### config.mk
export PLATFORM = asap7
export DESIGN_NAME = dual_shift_sequencer
export DESIGN_NICKNAME = d
export VERILOG_FILES = /design/src/rtl/dual_shift_pkg.sv /design/src/rtl/seq_cmd_buffer.sv /design/src/rtl/dual_shift_sequencer.sv
export SDC_FILE = /design/constraint.sdc
export NUM_CORES = 1
export LEC_CHECK = 0
export ABC_AREA = 1
export BUFFER_PORTS_ARGS = -buffer_cell BUFx4_ASAP7_75t_R
export CELL_PAD_IN_SITES_DETAIL_PLACEMENT = 1
export CELL_PAD_IN_SITES_GLOBAL_PLACEMENT = 1
export CORE_ASPECT_RATIO = 1.5
export CORE_MARGIN = 1
export CORE_UTILIZATION = 42
export CORNER = TC
export DETAILED_ROUTE_END_ITERATION = 8
export PLACE_DENSITY = 0.89
export SYNTH_ARGS = -nofsm -noshare
export SYNTH_HDL_FRONTEND = slang
export SYNTH_HIERARCHICAL = 1
export SYNTH_MINIMUM_KEEP_SIZE = 0
export SYNTH_SLANG_ARGS = --single-unit
export TNS_END_PERCENT = 20
### constraint.sdc
# times in ps, capacitances in fF
create_clock -name clk -period 475 [get_ports clk]
set_input_delay 0 -clock clk [delete_from_list [all_inputs] [get_ports clk]]
set_output_delay 0 -clock clk [all_outputs]
set_load 0.5 [all_outputs]
### src/rtl/dual_shift_pkg.sv
// Shared types and constants for the dual shift register command sequencer.
package dual_shift_pkg;

  localparam int unsigned DSR_WIDTH = 8;
  localparam int unsigned DSR_CNT_W = 4;

  typedef enum logic [1:0] {
    IDLE  = 2'd0,
    LOAD  = 2'd1,
    SHIFT = 2'd2,
    DONE  = 2'd3
  } seq_state_t;

  typedef struct packed {
    logic [DSR_WIDTH-1:0] data0;
    logic [DSR_WIDTH-1:0] data1;
    logic [1:0]           mask;
    logic [DSR_CNT_W-1:0] shamt;
  } seq_cmd_t;

  // A shift count larger than the byte width is equivalent to a full flush.
  function automatic logic [DSR_CNT_W-1:0] clamp_shamt(input logic [DSR_CNT_W-1:0] shamt);
    if (shamt > DSR_CNT_W'(DSR_WIDTH)) begin
      return DSR_CNT_W'(DSR_WIDTH);
    end
    return shamt;
  endfunction

endpackage

### src/rtl/seq_cmd_buffer.sv
// One-entry command holding register used when SEQ_SKID_BUFFER_EN is defined.
module seq_cmd_buffer
  import dual_shift_pkg::*;
(
  input  logic     clk,
  input  logic     rst,
  input  logic     push,
  input  seq_cmd_t push_cmd,
  input  logic     pop,
  output logic     full,
  output seq_cmd_t cmd
);

  // Capture on push, release on pop; push wins if both occur.
  always_ff @(posedge clk) begin
    if (rst) begin
      full <= 1'b0;
      cmd  <= '0;
    end else if (push) begin
      full <= 1'b1;
      cmd  <= push_cmd;
    end else if (pop) begin
      full <= 1'b0;
    end
  end

endmodule

### src/rtl/dual_shift_sequencer.sv
// Command sequencer driving load/shift strobes for a pair of shift registers.
// Optional one-entry command buffer enabled by defining SEQ_SKID_BUFFER_EN.
module dual_shift_sequencer
  import dual_shift_pkg::*;
#(
  parameter int unsigned WIDTH = DSR_WIDTH,
  parameter int unsigned CNT_W = DSR_CNT_W
) (
  input  logic             clk,
  input  logic             rst,
  input  logic             in_valid,
  output logic             in_ready,
  input  logic [WIDTH-1:0] in_data0,
  input  logic [WIDTH-1:0] in_data1,
  input  logic [1:0]       in_mask,
  input  logic [CNT_W-1:0] in_shamt,
  output logic             load0,
  output logic             load1,
  output logic [WIDTH-1:0] data0,
  output logic [WIDTH-1:0] data1,
  output logic             shift0,
  output logic             shift1,
  output logic             busy,
  output logic             done
);

  seq_state_t       state;
  seq_state_t       state_next;
  seq_cmd_t         in_cmd;
  seq_cmd_t         start_cmd;
  seq_cmd_t         cmd_q;
  logic [CNT_W-1:0] cnt_q;
  logic             start;

  // Pack the incoming command with the shift count already clamped.
  always_comb begin
    in_cmd       = '0;
    in_cmd.data0 = DSR_WIDTH'(in_data0);
    in_cmd.data1 = DSR_WIDTH'(in_data1);
    in_cmd.mask  = in_mask;
    in_cmd.shamt = clamp_shamt(DSR_CNT_W'(in_shamt));
  end

`ifdef SEQ_SKID_BUFFER_EN
  logic     buf_full;
  logic     buf_push;
  logic     buf_pop;
  seq_cmd_t buf_cmd;

  // Commands arriving while a command is in flight park in the buffer.
  assign buf_push  = in_valid && !buf_full && ((state == LOAD) || (state == SHIFT));
  assign buf_pop   = (state == DONE) && buf_full;
  assign start     = buf_pop ||
                     (in_valid && !buf_full && ((state == IDLE) || (state == DONE)));
  assign start_cmd = buf_pop ? buf_cmd : in_cmd;

  seq_cmd_buffer u_cmd_buffer (
    .clk      (clk),
    .rst      (rst),
    .push     (buf_push),
    .push_cmd (in_cmd),
    .pop      (buf_pop),
    .full     (buf_full),
    .cmd      (buf_cmd)
  );
`else
  assign start     = in_valid && in_ready;
  assign start_cmd = in_cmd;
`endif

  // State register.
  always_ff @(posedge clk) begin
    if (rst) begin
      state <= IDLE;
    end else begin
      state <= state_next;
    end
  end

  // Captured command and remaining shift count.
  always_ff @(posedge clk) begin
    if (rst) begin
      cmd_q <= '0;
      cnt_q <= '0;
    end else if (start) begin
      cmd_q <= start_cmd;
      cnt_q <= CNT_W'(start_cmd.shamt);
    end else if (state == SHIFT) begin
      cnt_q <= cnt_q - CNT_W'(1);
    end
  end

  // Next-state logic.
  always_comb begin
    state_next = state;
    case (state)
      IDLE:    if (start) state_next = LOAD;
      LOAD:    state_next = (cnt_q != '0) ? SHIFT : DONE;
      SHIFT:   if (cnt_q <= CNT_W'(1)) state_next = DONE;
      DONE:    state_next = start ? LOAD : IDLE;
      default: state_next = IDLE;
    endcase
  end

  // Strobe, status and handshake decode from the current state.
  always_comb begin
    load0    = 1'b0;
    load1    = 1'b0;
    shift0   = 1'b0;
    shift1   = 1'b0;
    busy     = 1'b0;
    done     = 1'b0;
`ifdef SEQ_SKID_BUFFER_EN
    in_ready = !buf_full;
`else
    in_ready = 1'b0;
`endif
    case (state)
      IDLE: begin
`ifndef SEQ_SKID_BUFFER_EN
        in_ready = 1'b1;
`endif
      end
      LOAD: begin
        load0 = cmd_q.mask[0];
        load1 = cmd_q.mask[1];
        busy  = 1'b1;
      end
      SHIFT: begin
        shift0 = cmd_q.mask[0];
        shift1 = cmd_q.mask[1];
        busy   = 1'b1;
      end
      DONE: begin
        done = 1'b1;
`ifndef SEQ_SKID_BUFFER_EN
        in_ready = 1'b1;
`endif
      end
      default: begin
        busy = 1'b0;
      end
    endcase
  end

  assign data0 = WIDTH'(cmd_q.data0);
  assign data1 = WIDTH'(cmd_q.data1);

endmodule

# Word-level counts from Yosys, hierarchy flattened
# Index checks and enable logic that the tools add are counted.
[classes] reduce_logical=7 n_eq_ne=5 addsub=1 mux=17 n_lt_le_gt_ge=2
[ops] op="4-bit 2-to-1 mux" count=4
[ops] op="1-bit 2-to-1 mux" count=10
[ops] op="2-bit one-hot mux with 4 select lines" count=1
[ops] op="2-bit == test, second input constant" count=2
[ops] op="4-bit > comparator, second input constant" count=1
[ops] op="4-bit by 1-bit <= comparator with 1-bit output, second input constant" count=1
[ops] op="2-bit 2-to-1 mux" count=2
[ops] op="4-bit nonzero test" count=1
[ops] op="2-bit OR reduction" count=2
[ops] op="4-bit by 1-bit subtractor with 4-bit output, second input constant" count=1
[ops] op="2-bit by 1-bit == test with 1-bit output, second input constant" count=1
[ops] op="2-bit logical NOT" count=1
[ops] op="2-bit by 1-bit != test with 1-bit output, second input constant" count=1
[ops] op="2-bit != test, second input constant" count=1
[ops] op="2-bit AND reduction" count=1
[ops] op="2-bit nonzero test" count=1
[ops] op="1-bit logical AND" count=1
[word_totals] wordCells=37 input_bits=25 ff_bits=24

# Longest topological paths before layout
# Gate-level depths: netlist of the first run.
[depth] word_depth=6 ltp_mapped=7

# Worst setup path before layout of the first run
# OpenSTA, ideal clock, no wires.
[synth_timing] path_type="reg2reg" startpoint="register state[0]" endpoint="register cmd_q, in the netlist data0[1]" path_stages_with_launch=6 synth_period_minus_slack_ps=214.6 required_time_ps=454.3 arrival_ps=193.9 n_path_buf=1 path_slack_ps=260.4 cell_sequence="DFFHQNx1 -> XNOR2x2 -> NAND2x2 -> BUFx4f -> OAI21x1 -> AOI21x1"
[synth_via] elab_chain_len=4 elab_cells_between_ends=5
[synth_rtl] element="from (decl)" line_no="dual_shift_sequencer.sv:27" rtl="seq_state_t state;"
[synth_rtl] element="from (signal assigned)" line_no="dual_shift_sequencer.sv:76" rtl="state <= state_next;"
[synth_rtl] element="2-bit == test or 2-bit logical NOT (tied branches)" line_no="dual_shift_sequencer.sv:118" rtl="case (state)"
[synth_rtl] element="2-bit OR reduction (no line) (*)"
[synth_rtl] element="1-bit 2-to-1 mux (*)" line_no="dual_shift_sequencer.sv:118"
[synth_rtl] element="net in_ready" line_no="dual_shift_sequencer.sv:12" rtl="output logic in_ready,"
[synth_rtl] element="1-bit logical AND (*)" line_no="dual_shift_sequencer.sv:67" rtl="assign start = in_valid && in_ready;"
[synth_rtl] element="to (signal assigned)" line_no="dual_shift_sequencer.sv:86" rtl="cmd_q <= start_cmd;"
[synth_rtl] element="to (decl)" line_no="dual_shift_sequencer.sv:31" rtl="seq_cmd_t cmd_q;"
# Mark *: on every way through the listed nets, which the timed path passes. The rest lies on a longest branch.
# A chain may end at the register's enable or synchronous reset.

# Worst setup path in the final report of the first run
[layout_timing] startpoint="register state[1]" endpoint="register cnt_q[0]"
[layout_via] elab_chain_len=5 elab_cells_between_ends=8
[layout_rtl] element="2-bit == test or 2-bit logical NOT (tied branches)" line_no="dual_shift_sequencer.sv:118"
[layout_rtl] element="2-bit OR reduction (no line)"
[layout_rtl] element="1-bit 2-to-1 mux" line_no="dual_shift_sequencer.sv:118"
[layout_rtl] element="1-bit logical AND" line_no="dual_shift_sequencer.sv:67"
[layout_rtl] element="4-bit 2-to-1 mux or 2-bit nonzero test (tied branches)"
[layout_rtl] element="to (signal assigned)" line_no="dual_shift_sequencer.sv:87" rtl="cnt_q <= CNT_W'(start_cmd.shamt);"
[layout_rtl] element="to (signal assigned)" line_no="dual_shift_sequencer.sv:89" rtl="cnt_q <= cnt_q - CNT_W'(1);"
[layout_rtl] element="to (decl)" line_no="dual_shift_sequencer.sv:32" rtl="logic [CNT_W-1:0] cnt_q;"
# Parallel ways exist; a longest one is shown, timed or not.

==> results_dict.tcl, run 1 <==
set metrics [dict create \
    cts_buffers 3 \
    synth_fp_nets 177 \
    design.portCount 48 \
    hpwl_um 294.6 \
    num_antenna_cells 0 \
    synth.cell_area_um2 19.61 \
    ys_types 24 \
    r2r_slack_ps 162 \
    final.period_utilization_pct 65.96 \
    totalPowerFinal_mw 0.3396 \
    tritoncts "done" \
    count_of_buffers_inserted_at_the_top_level_ports 47 \
    die-area_um2 78.59 \
    die_width_um 7.579 \
    synth_sequential_area_ratio_pct 35.69 \
    floorplan.core_area_um2 44.61 \
    static-leakage-power_nw 22.60 \
    nNetsFinal 245 \
    clockBufferDepth 2 \
    final_layout_size_suffix_gt1_share_pct 50.23 \
    timing.slew.headroom_pct 33.60 \
    setup_tns_after_final_layout_ps 0 \
    status "finished clean" \
    startpoint_class "register" \
    commonest_non_fill_non_tap_cells_in_the_layout "BUFx4 (47), BUFx2 (43), DFFHQNx1 (24)" \
    critical-path-top-delay-family "simple AND/OR/NAND/NOR gates" \
    whs_ps 1.868 \
    first_global_vias 1536 \
    grt_pass1_wl_um 694 \
    clkTransAtPathRegs_ps 40 \
    gr-usage-all-layers_pct 6.647 \
    crit_path_end_kind "register" \
    postRouteAntennaNets 0 \
    crit_path_max_fanout 39 \
    cp.required_ps 529 \
    drv_cap 0 \
    cts_repair_resize_count 0 \
    p_per_area_nw_per_um2 12630 \
    grt_setup_unrepaired "no" \
    hold_viol 0 \
    path_class "register to register" \
    postSynthAreaPerCell_um2 0.1290 \
    fin_skew_ps 3.805 \
    tightestPinTransition_ps 212.5 \
    post_drt_wl_per_cell_um 1.430 \
    floorplan.initialDensity_pct 43.95 \
    initialDrtViolationCount 27 \
    yosysWarnings 32 \
    clk_root_buffer_cell "BUFx2" \
    finalWirelength_um 399 \
    post-route-drc-count 0 \
    synthCells 152 \
    cp_data_arrival_time_ps 367 \
    max_stage_delay_ps 93 \
    path_buf_inv 1 \
    insertion_delay_ps 49 \
    vdd_ir_max_mv 4.993 \
    crit_path_cell_trace "XNOR2x2 > NAND2x2 > OA21x2 > AOI21x1 > BUFx2" \
    detail_route.vias_per_cell 5.018 \
    synthToLayoutAreaGrowth_pct 37.10 \
    placement_rows 30 \
    worstHoldPathType "input pin to register" \
    tritoncts_num_sinks 24 \
    globalRouteOverflowTotal 0 \
    finalWeightedCongestion 0.4811 \
    dpl-instance-area_um2 23.63 \
    final_cell_area_um2 26.89 \
    synth_seq_cells 24 \
    setup_viol 0 \
    cpMaxStageDelayCell "NAND2x2" \
    drtPass1Iterations 2 \
    ctsHtreeMaxLevel 1 \
    slew_violations 0 \
    timing.fmax_mhz 3192 \
    period_minus_slack_ps 313.3 \
    vias 1400 \
    die_y_um 10.37 \
    most_common_library_cell_in_the_layout_ignoring_fill_and_taps "BUFx4" \
    maximum_number_of_pins_on_one_net_before_global_route_repair 40 \
]
layer usage:
| metal | GRT usage [%] | wire [um] | vias up |
|---|---|---|---|
| M4 | 1.881 | 23 | 23 |
| M6 | 0 | 0 | 0 |
| M2 | 12.17 | 135 | 720 |
| M7 | 0 | 0 | - |
| M3 | 15.73 | 226 | 65 |
| M5 | 1.903 | 14 | 0 |
| M1 | - | - | 592 |
registers in the layout, summed over array words and instances, names as in the netlist:
register and count:
cnt_q 4, data0 8, data1 8, cmd_q 2, state 2
Yosys cell counts:
cell / count / area [um^2]
BUFx12f: 3 / 0.7873
NAND2x2: 2 / 0.2916
AO21x1: 2 / 0.1750
MAJx2: 1 / 0.1312
OAI21x1: 17 / 1.983
INVx1: 23 / 1.006
OR2x2: 3 / 0.2624
BUFx6f: 2 / 0.2916
NOR3x1: 1 / 0.1604
BUFx2: 17 / 1.239
BUFx4f: 1 / 0.1166
DFFHQNx1: 24 / 6.998
NOR2x2: 1 / 0.1458
XNOR2x2: 2 / 0.3208
INVx2: 1 / 0.05832
AOI21x1: 23 / 2.683
AO31x2: 1 / 0.2333
OA21x2: 4 / 0.4082
XOR2x2: 3 / 0.4811
AND3x1: 1 / 0.08748
AND2x2: 1 / 0.08748
BUFx3: 1 / 0.08748
NOR2x1: 11 / 0.9623
NAND2x1: 7 / 0.6124
worst reg2reg max path, stage delays in order (launching register included):
cell      delay [ps]
DFFHQNx1          83
XNOR2x2           55
NAND2x2           93
OA21x2            56
AOI21x1           10
BUFx2             21
area by class of cell:
| class | instances | area [um^2] |
|---|---|---|
| inverters | 24 | 1.064 |
| well taps | 60 | 1.750 |
| fillers | 350 | 17.73 |
| clock buffers | 4 | 0.3353 |
| flip-flops and latches | 24 | 6.998 |
| repair buffers | 87 | 7.713 |
| multi-input cells | 80 | 9.025 |
path summary, 6_finish.rpt:
check	startpoint	to	cells past startpoint
min reg2reg	data1[4]	data1[4]	1
max	state[1]	cnt_q[0]	5
max reg2reg	state[1]	cnt_q[0]	5
min	in_shamt[3]	cnt_q[2]	5
logic make-up after synthesis:
family	after synthesis	synth area share, %
buffers and inverters	48	18.29
AO/OA/AOI/OAI	47	27.96
AND/OR/NAND/NOR	27	13.31
adder cells (fa/ha/maj)	1	0.6691
flip-flops	24	35.69
XOR/XNOR	5	4.089
report_power, final:
group / total [mW] / switching (mW) / internal (mW)
sequential: 0.129 / 0.0249 / 0.104
clock: 0.0282 / 0.0179 / 0.0104
combinational: 0.182 / 0.0870 / 0.0955
total: 0.340 / 0.130 / 0.210
repair_timing:
item,CTS,global route
hold buffers,40,0
endpoints found under the setup margin,0,0
hold endpoints to repair,23,0
setup buffers,0,0
stage by stage:
stage / std cells / utilization [%] / setup WS (ps)
after global routing: 279 / 60.26 / 153.7
after floorplan: 152 / - / 260.4
after detailed placement: 235 / 52.97 / 177.4
after global placement: 235 / 52.97 / 184.9
final: 279 / 60.26 / 161.7
after CTS: 279 / 60.26 / 160.1
Note: power is estimated with default switching activity, not from simulation.
==> run 2: changes to the inputs <==
Settings changed: CORE_UTILIZATION 42 to 39, PLACE_DENSITY 0.89 to 0.84.
Clock period 475 ps to 320 ps, I/O delays scaled along.
==> run 2 against run 1 <==
Compared with the run above: sequential cell count stayed put; sequential power is 49% higher; worst hold slack better by 2.5 ps; worst setup slack worse by 100 ps; clock skew is 0.56 ps higher; combinational power is 51% higher; sequential share of layout area is 0.27 points lower; count of clock-buffer cells in the layout stayed put; via count is 0.50% lower; routed wire length is 2.3% higher; non-clock buffer count is 2 higher; cell count is 1.4% higher.
==> results_dict.tcl, run 2 (same netlist as run 1, synthesis figures left out) <==
set metrics [dict create \
    status "finished clean" \
    vias 1393 \
    netSwitchingPower_mw 0.1942 \
    floorplan.initialDensity_pct 40.93 \
    setup_tns_after_final_layout_ps 0 \
    final_layout_size_suffix_gt1_share_pct 50.68 \
    globalRouteOverflowTotal 0 \
    critical-path-top-delay-family "buffers and inverters" \
    vdd_ir_max_mv 6.725 \
    commonest_non_fill_non_tap_cells_in_the_layout "BUFx4 (47), BUFx2 (44), DFFHQNx1 (24)" \
    power_frac_clock_pct 8.2 \
    tritoncts_num_sinks 24 \
    crit_path_max_fanout 5 \
    detail_route.vias_per_cell 4.922 \
    cp_data_arrival_time_ps 260 \
    die_width_um 7.789 \
    layout.core_utilization_pct 56.70 \
    cts_repair_resize_count 0 \
    cpMaxStageDelayCell "DFFHQNx1" \
    clkTransAtPathRegs_ps 40 \
    rr_startpoint "state[1]" \
    die-area_um2 83.22 \
    ctsHtreeMaxLevel 1 \
    intPower_mw 0.3142 \
    path_buf_inv 3 \
    count_of_buffers_inserted_at_the_top_level_ports 47 \
    tritoncts "done" \
    clockBufferDepth 2 \
    drv_cap 0 \
    crit_path_start "state[0]" \
    crit_path_cell_trace "INVx1 > NOR2x1 > INVx1 > NOR2x1 > BUFx4" \
    drtPass1Iterations 2 \
    hold_viol 0 \
    placement_rows 31 \
    nNetsFinal 247 \
    timing.fmax_mhz 3854 \
    grt_pass1_wl_um 666 \
    floorplan.core_area_um2 47.91 \
    max_stage_delay_ps 79 \
    post_drt_wl_per_cell_um 1.442 \
    startpoint_class "register" \
    cp.required_ps 320 \
    tightestPinTransition_ps 110.7 \
    insertion_delay_ps 49 \
    finalWeightedCongestion 0.4937 \
    final_cell_area_um2 27.16 \
    crit_cells 5 \
    first_global_vias 1546 \
    synthToLayoutAreaGrowth_pct 38.51 \
    p_sw_share_pct 38.20 \
    period_minus_slack_ps 259.5 \
    seq_power_share_pct 37.8 \
    num_antenna_cells 0 \
    static-leakage-power_nw 22.89 \
    post-route-drc-count 0 \
    fillers 371 \
    setup_viol 0 \
    worstReg2RegEnd "data0[3]" \
    hpwl_um 305.4 \
    fin_skew_ps 4.364 \
    final.period_utilization_pct 81.09 \
    gr-usage-all-layers_pct 6.481 \
    cp-endpoint "shift0" \
    clk_root_buffer_cell "BUFx2" \
    cts_buffers 3 \
    maximum_number_of_pins_on_one_net_before_global_route_repair 40 \
    slew_violations 0 \
    grt_setup_unrepaired "no" \
    die_y_um 10.68 \
    timing.slew.headroom_pct 65.41 \
    worstHoldPathType "input pin to register" \
    r2r_slack_ps 61 \
    path_class "register to output port" \
    initialDrtViolationCount 17 \
    postRouteAntennaNets 0 \
    design.portCount 48 \
    power_frac_comb_pct 54.1 \
    finalWirelength_um 408 \
    crit_path_end_kind "output port" \
    p_per_area_nw_per_um2 18720 \
    dpl-instance-area_um2 23.84 \
    post-cts-setup-buffers 0 \
    worst_r2r_path_depth 5 \
    most_common_library_cell_in_the_layout_ignoring_fill_and_taps "BUFx4" \
]
==> run 2: cell types whose count changed in the layout (fill, tap and decap cells not counted), sizes merged <==
cell,delta
BUF,+2
==> run 2: layer usage <==
layer	global-route usage (%)	share of wire, %	vias to the layer above	wire length (um)
M6	0	0	0	0
M4	1.890	5.4	30	22
M2	10.72	32	706	129
M1	-	-	596	-
M7	0	0	-	0
M5	3.443	6.9	0	28
M3	15.19	56	61	228
==> run 2: final cells by class <==
cell class | instances | area (um^2) | area share, %
clock buffer | 4 | 0.3353 | 1.235
inverter | 24 | 1.064 | 3.918
sequential | 24 | 6.998 | 25.76
tap | 62 | 1.808 | 6.656
timing repair buffer | 89 | 7.932 | 29.20
multi-input combinational | 80 | 9.025 | 33.23
==> run 2: how the worst min path moves through the flow <==
stage,from,to,slack (ps),depth (start not counted)
after floorplan,in_data0[0],data0[0],6,2
after global routing,in_shamt[3],cnt_q[2],4,5
after global placement,rst,cnt_q[0],29,2
final,in_shamt[3],cnt_q[2],4,5
after detailed placement,rst,cnt_q[3],30,2
after CTS,in_shamt[3],cnt_q[2],4,5
==> run 2: metrics by stage <==
step / setup WS [ps] / total power, mW / instances / hold WS (ps)
after global placement: 77.86 / 0.4570 / 238 / 29.21
after global routing: 47.03 / 0.5296 / 283 / 3.867
after CTS: 58.39 / 0.5123 / 283 / 4.190
after detailed placement: 71.49 / 0.4644 / 238 / 29.70
after floorplan: 105.4 / 0.4294 / 152 / 5.941
final: 60.50 / 0.5084 / 283 / 4.412
==> run 2: power groups by stage <==
stage / combinational (mW) / clock, mW / sequential [mW]
6_report: 0.275 / 0.0415 / 0.192
3_3_place_gp: 0.262 / 0 / 0.195
3_5_place_dp: 0.267 / 0 / 0.197
2_1_floorplan: 0.240 / 0 / 0.189
4_1_cts: 0.278 / 0.0422 / 0.192
5_1_grt: 0.289 / 0.0449 / 0.195
==> run 2: repair_timing <==
action / in CTS / in global routing
hold endpoints to repair: 24 / 0
endpoints found under the setup margin: 0 / 0
hold buffers: 41 / 0
==> run 2: worst min-delay path: stages <==
cell,delay [ps]
BUFx4,20
NOR2x1,12
AO31x2,21
NAND2x1,10
AOI21x1,10
==> run 3: changes to the inputs <==
Clock period 320 ps to 250 ps, I/O delays scaled along.
==> run 3 against run 2 <==
Compared with the run above: design area increased by 1.1%; worst hold slack got worse by 1.7 ps; die area unchanged; largest cell class unchanged; routed wire length increased by 2.7%; register-to-register slack got worse by 35 ps; total power increased by 30%; worst setup slack got worse by 48 ps; combinational power increased by 36%; sequential power increased by 24%; first-iteration DRC count increased by 24%; sequential cell count unchanged.
==> results_dict.tcl, run 3 (same netlist as run 1, synthesis figures left out) <==
set metrics [dict create \
    die-area_um2 83.22 \
    slew_violations 0 \
    synthToLayoutAreaGrowth_pct 40.00 \
    hp-start "in_shamt[3]" \
    cts_buffers 3 \
    tritoncts "done" \
    clkTransAtPathRegs_ps 39 \
    holdPathStages 5 \
    postRouteAntennaNets 0 \
    setup_viol 0 \
    drtPass1Iterations 2 \
    die_y_um 10.68 \
    drt-m2-wl_um 132 \
    cp.required_ps 250 \
    max_stage_delay_ps 65 \
    setup_tns_after_final_layout_ps 0 \
    status "finished clean" \
    startpoint_class "register" \
    rr_startpoint "state[0]" \
    placement_rows 31 \
    detail_route.vias_per_cell 5.077 \
    worstReg2RegEnd "data0[2]" \
    grt_pass1_wl_um 709 \
    floorplan.core_area_um2 47.91 \
    r2r_slack_ps 27 \
    die_width_um 7.789 \
    post-route-drc-count 0 \
    maximum_number_of_pins_on_one_net_before_global_route_repair 21 \
    crit_cells 5 \
    crit_path_cell_trace "BUFx3 > NOR2x1 > INVx1 > NOR2x1 > BUFx4" \
    route.m4.wl_um 23 \
    finalWirelength_um 419 \
    initialDrtViolationCount 21 \
    globalRouteOverflowTotal 0 \
    hpwl_um 319.8 \
    vdd_ir_max_mv 10.74 \
    timing.fmax_mhz 4216 \
    crit_path_max_fanout 5 \
    whs_ps 2.705 \
    worst_r2r_path_depth 5 \
    post_drt_wl_per_cell_um 1.465 \
    ctsHtreeMaxLevel 1 \
    whs_endpoint "cnt_q[2]" \
    clockBufferDepth 2 \
    path_buf_inv 3 \
    p_per_area_nw_per_um2 23980 \
    critical-path-top-delay-family "buffers and inverters" \
    crit_path_end_kind "output port" \
    fin_skew_ps 4.133 \
    worstHoldPathType "input pin to register" \
    most_common_library_cell_in_the_layout_ignoring_fill_and_taps "BUFx4" \
    pre_cts_slack_ps 30.55 \
    final.period_utilization_pct 94.88 \
    vias 1452 \
    cp_data_arrival_time_ps 237 \
    wl_m3_um 244 \
    cpMaxStageDelayCell "DFFHQNx1" \
    drv_cap 0 \
    tritoncts_num_sinks 24 \
    cp_common_cell "NOR2x1" \
    count_of_buffers_inserted_at_the_top_level_ports 47 \
    first_global_vias 1607 \
    timing.slew.headroom_pct 76.64 \
    commonest_non_fill_non_tap_cells_in_the_layout "BUFx4 (47), BUFx2 (44), DFFHQNx1 (24)" \
    nNetsFinal 251 \
    path_class "register to output port" \
    grt_setup_unrepaired "no" \
    num_antenna_cells 0 \
    clk_root_buffer_cell "BUFx2" \
    design.portCount 48 \
    tightestPinTransition_ps 74.76 \
    finalWeightedCongestion 0.4845 \
    layout_setup_ws_ps 12.79 \
    period_minus_slack_ps 237.2 \
    gr-usage-all-layers_pct 6.708 \
    hold_viol 0 \
    insertion_delay_ps 48 \
    post-cts-setup-buffers 0 \
    floorplan.initialDensity_pct 40.93 \
    static-leakage-power_nw 23.37 \
    final_layout_size_suffix_gt1_share_pct 51.34 \
]
run 3: worst max-delay path by stage:
stage,startpoint,endpoint,slack (ps)
2_1_floorplan,state[0],data0[1],35
6_report,state[1],shift1,13
5_1_grt,state[1],shift1,2
3_3_place_gp,state[0],data0[1],37
4_1_cts,state[1],shift1,12
3_5_place_dp,state[0],data1[6],31
run 3: repair_timing:
action,4_1_cts,5_1_grt
hold endpoints to repair,24,0
hold buffers,41,0
gates resized for setup,0,0
run 3: cell type report:
class	count	area, um^2
Multi-Input combinational cell	80	9.025
Fill cell	372	20.46
Sequential cell	24	6.998
Clock buffer	3	0.2187
Timing Repair Buffer	93	8.340
Tap cell	62	1.808
Inverter	24	1.064
run 3: layer usage:
metal | GRT usage (%) | part of all wire (%)
M2 | 11.35 | 32
M3 | 16.64 | 58
M4 | 1.788 | 5.5
M5 | 2.210 | 4.5
M6 | 0 | 0
M7 | 0 | 0
run 3: stage by stage:
| step | std cells | total power, mW | util (%) | area (um^2) |
|---|---|---|---|---|
| detailed placement | 242 | 0.6096 | 50.61 | 24.25 |
| CTS | 286 | 0.6628 | 57.30 | 27.45 |
| floorplan | 152 | 0.5497 | - | 19.61 |
| finish | 286 | 0.6584 | 57.30 | 27.45 |
| global placement | 242 | 0.6000 | 50.61 | 24.25 |
| global route | 286 | 0.6828 | 57.30 | 27.45 |
run 3: power breakdown:
group / internal, mW / switching, mW / total (mW)
registers: 0.198 / 0.0413 / 0.239
clock network: 0.0126 / 0.0322 / 0.0448
logic: 0.196 / 0.179 / 0.375
total: 0.406 / 0.252 / 0.658
run 3: worst register-to-register path: stages, from the launching register on:
cell and delay (ps):
DFFHQNx1 68, XNOR2x2 49, NAND2x2 25, BUFx6f 35, OAI21x1 17, AOI21x1 16
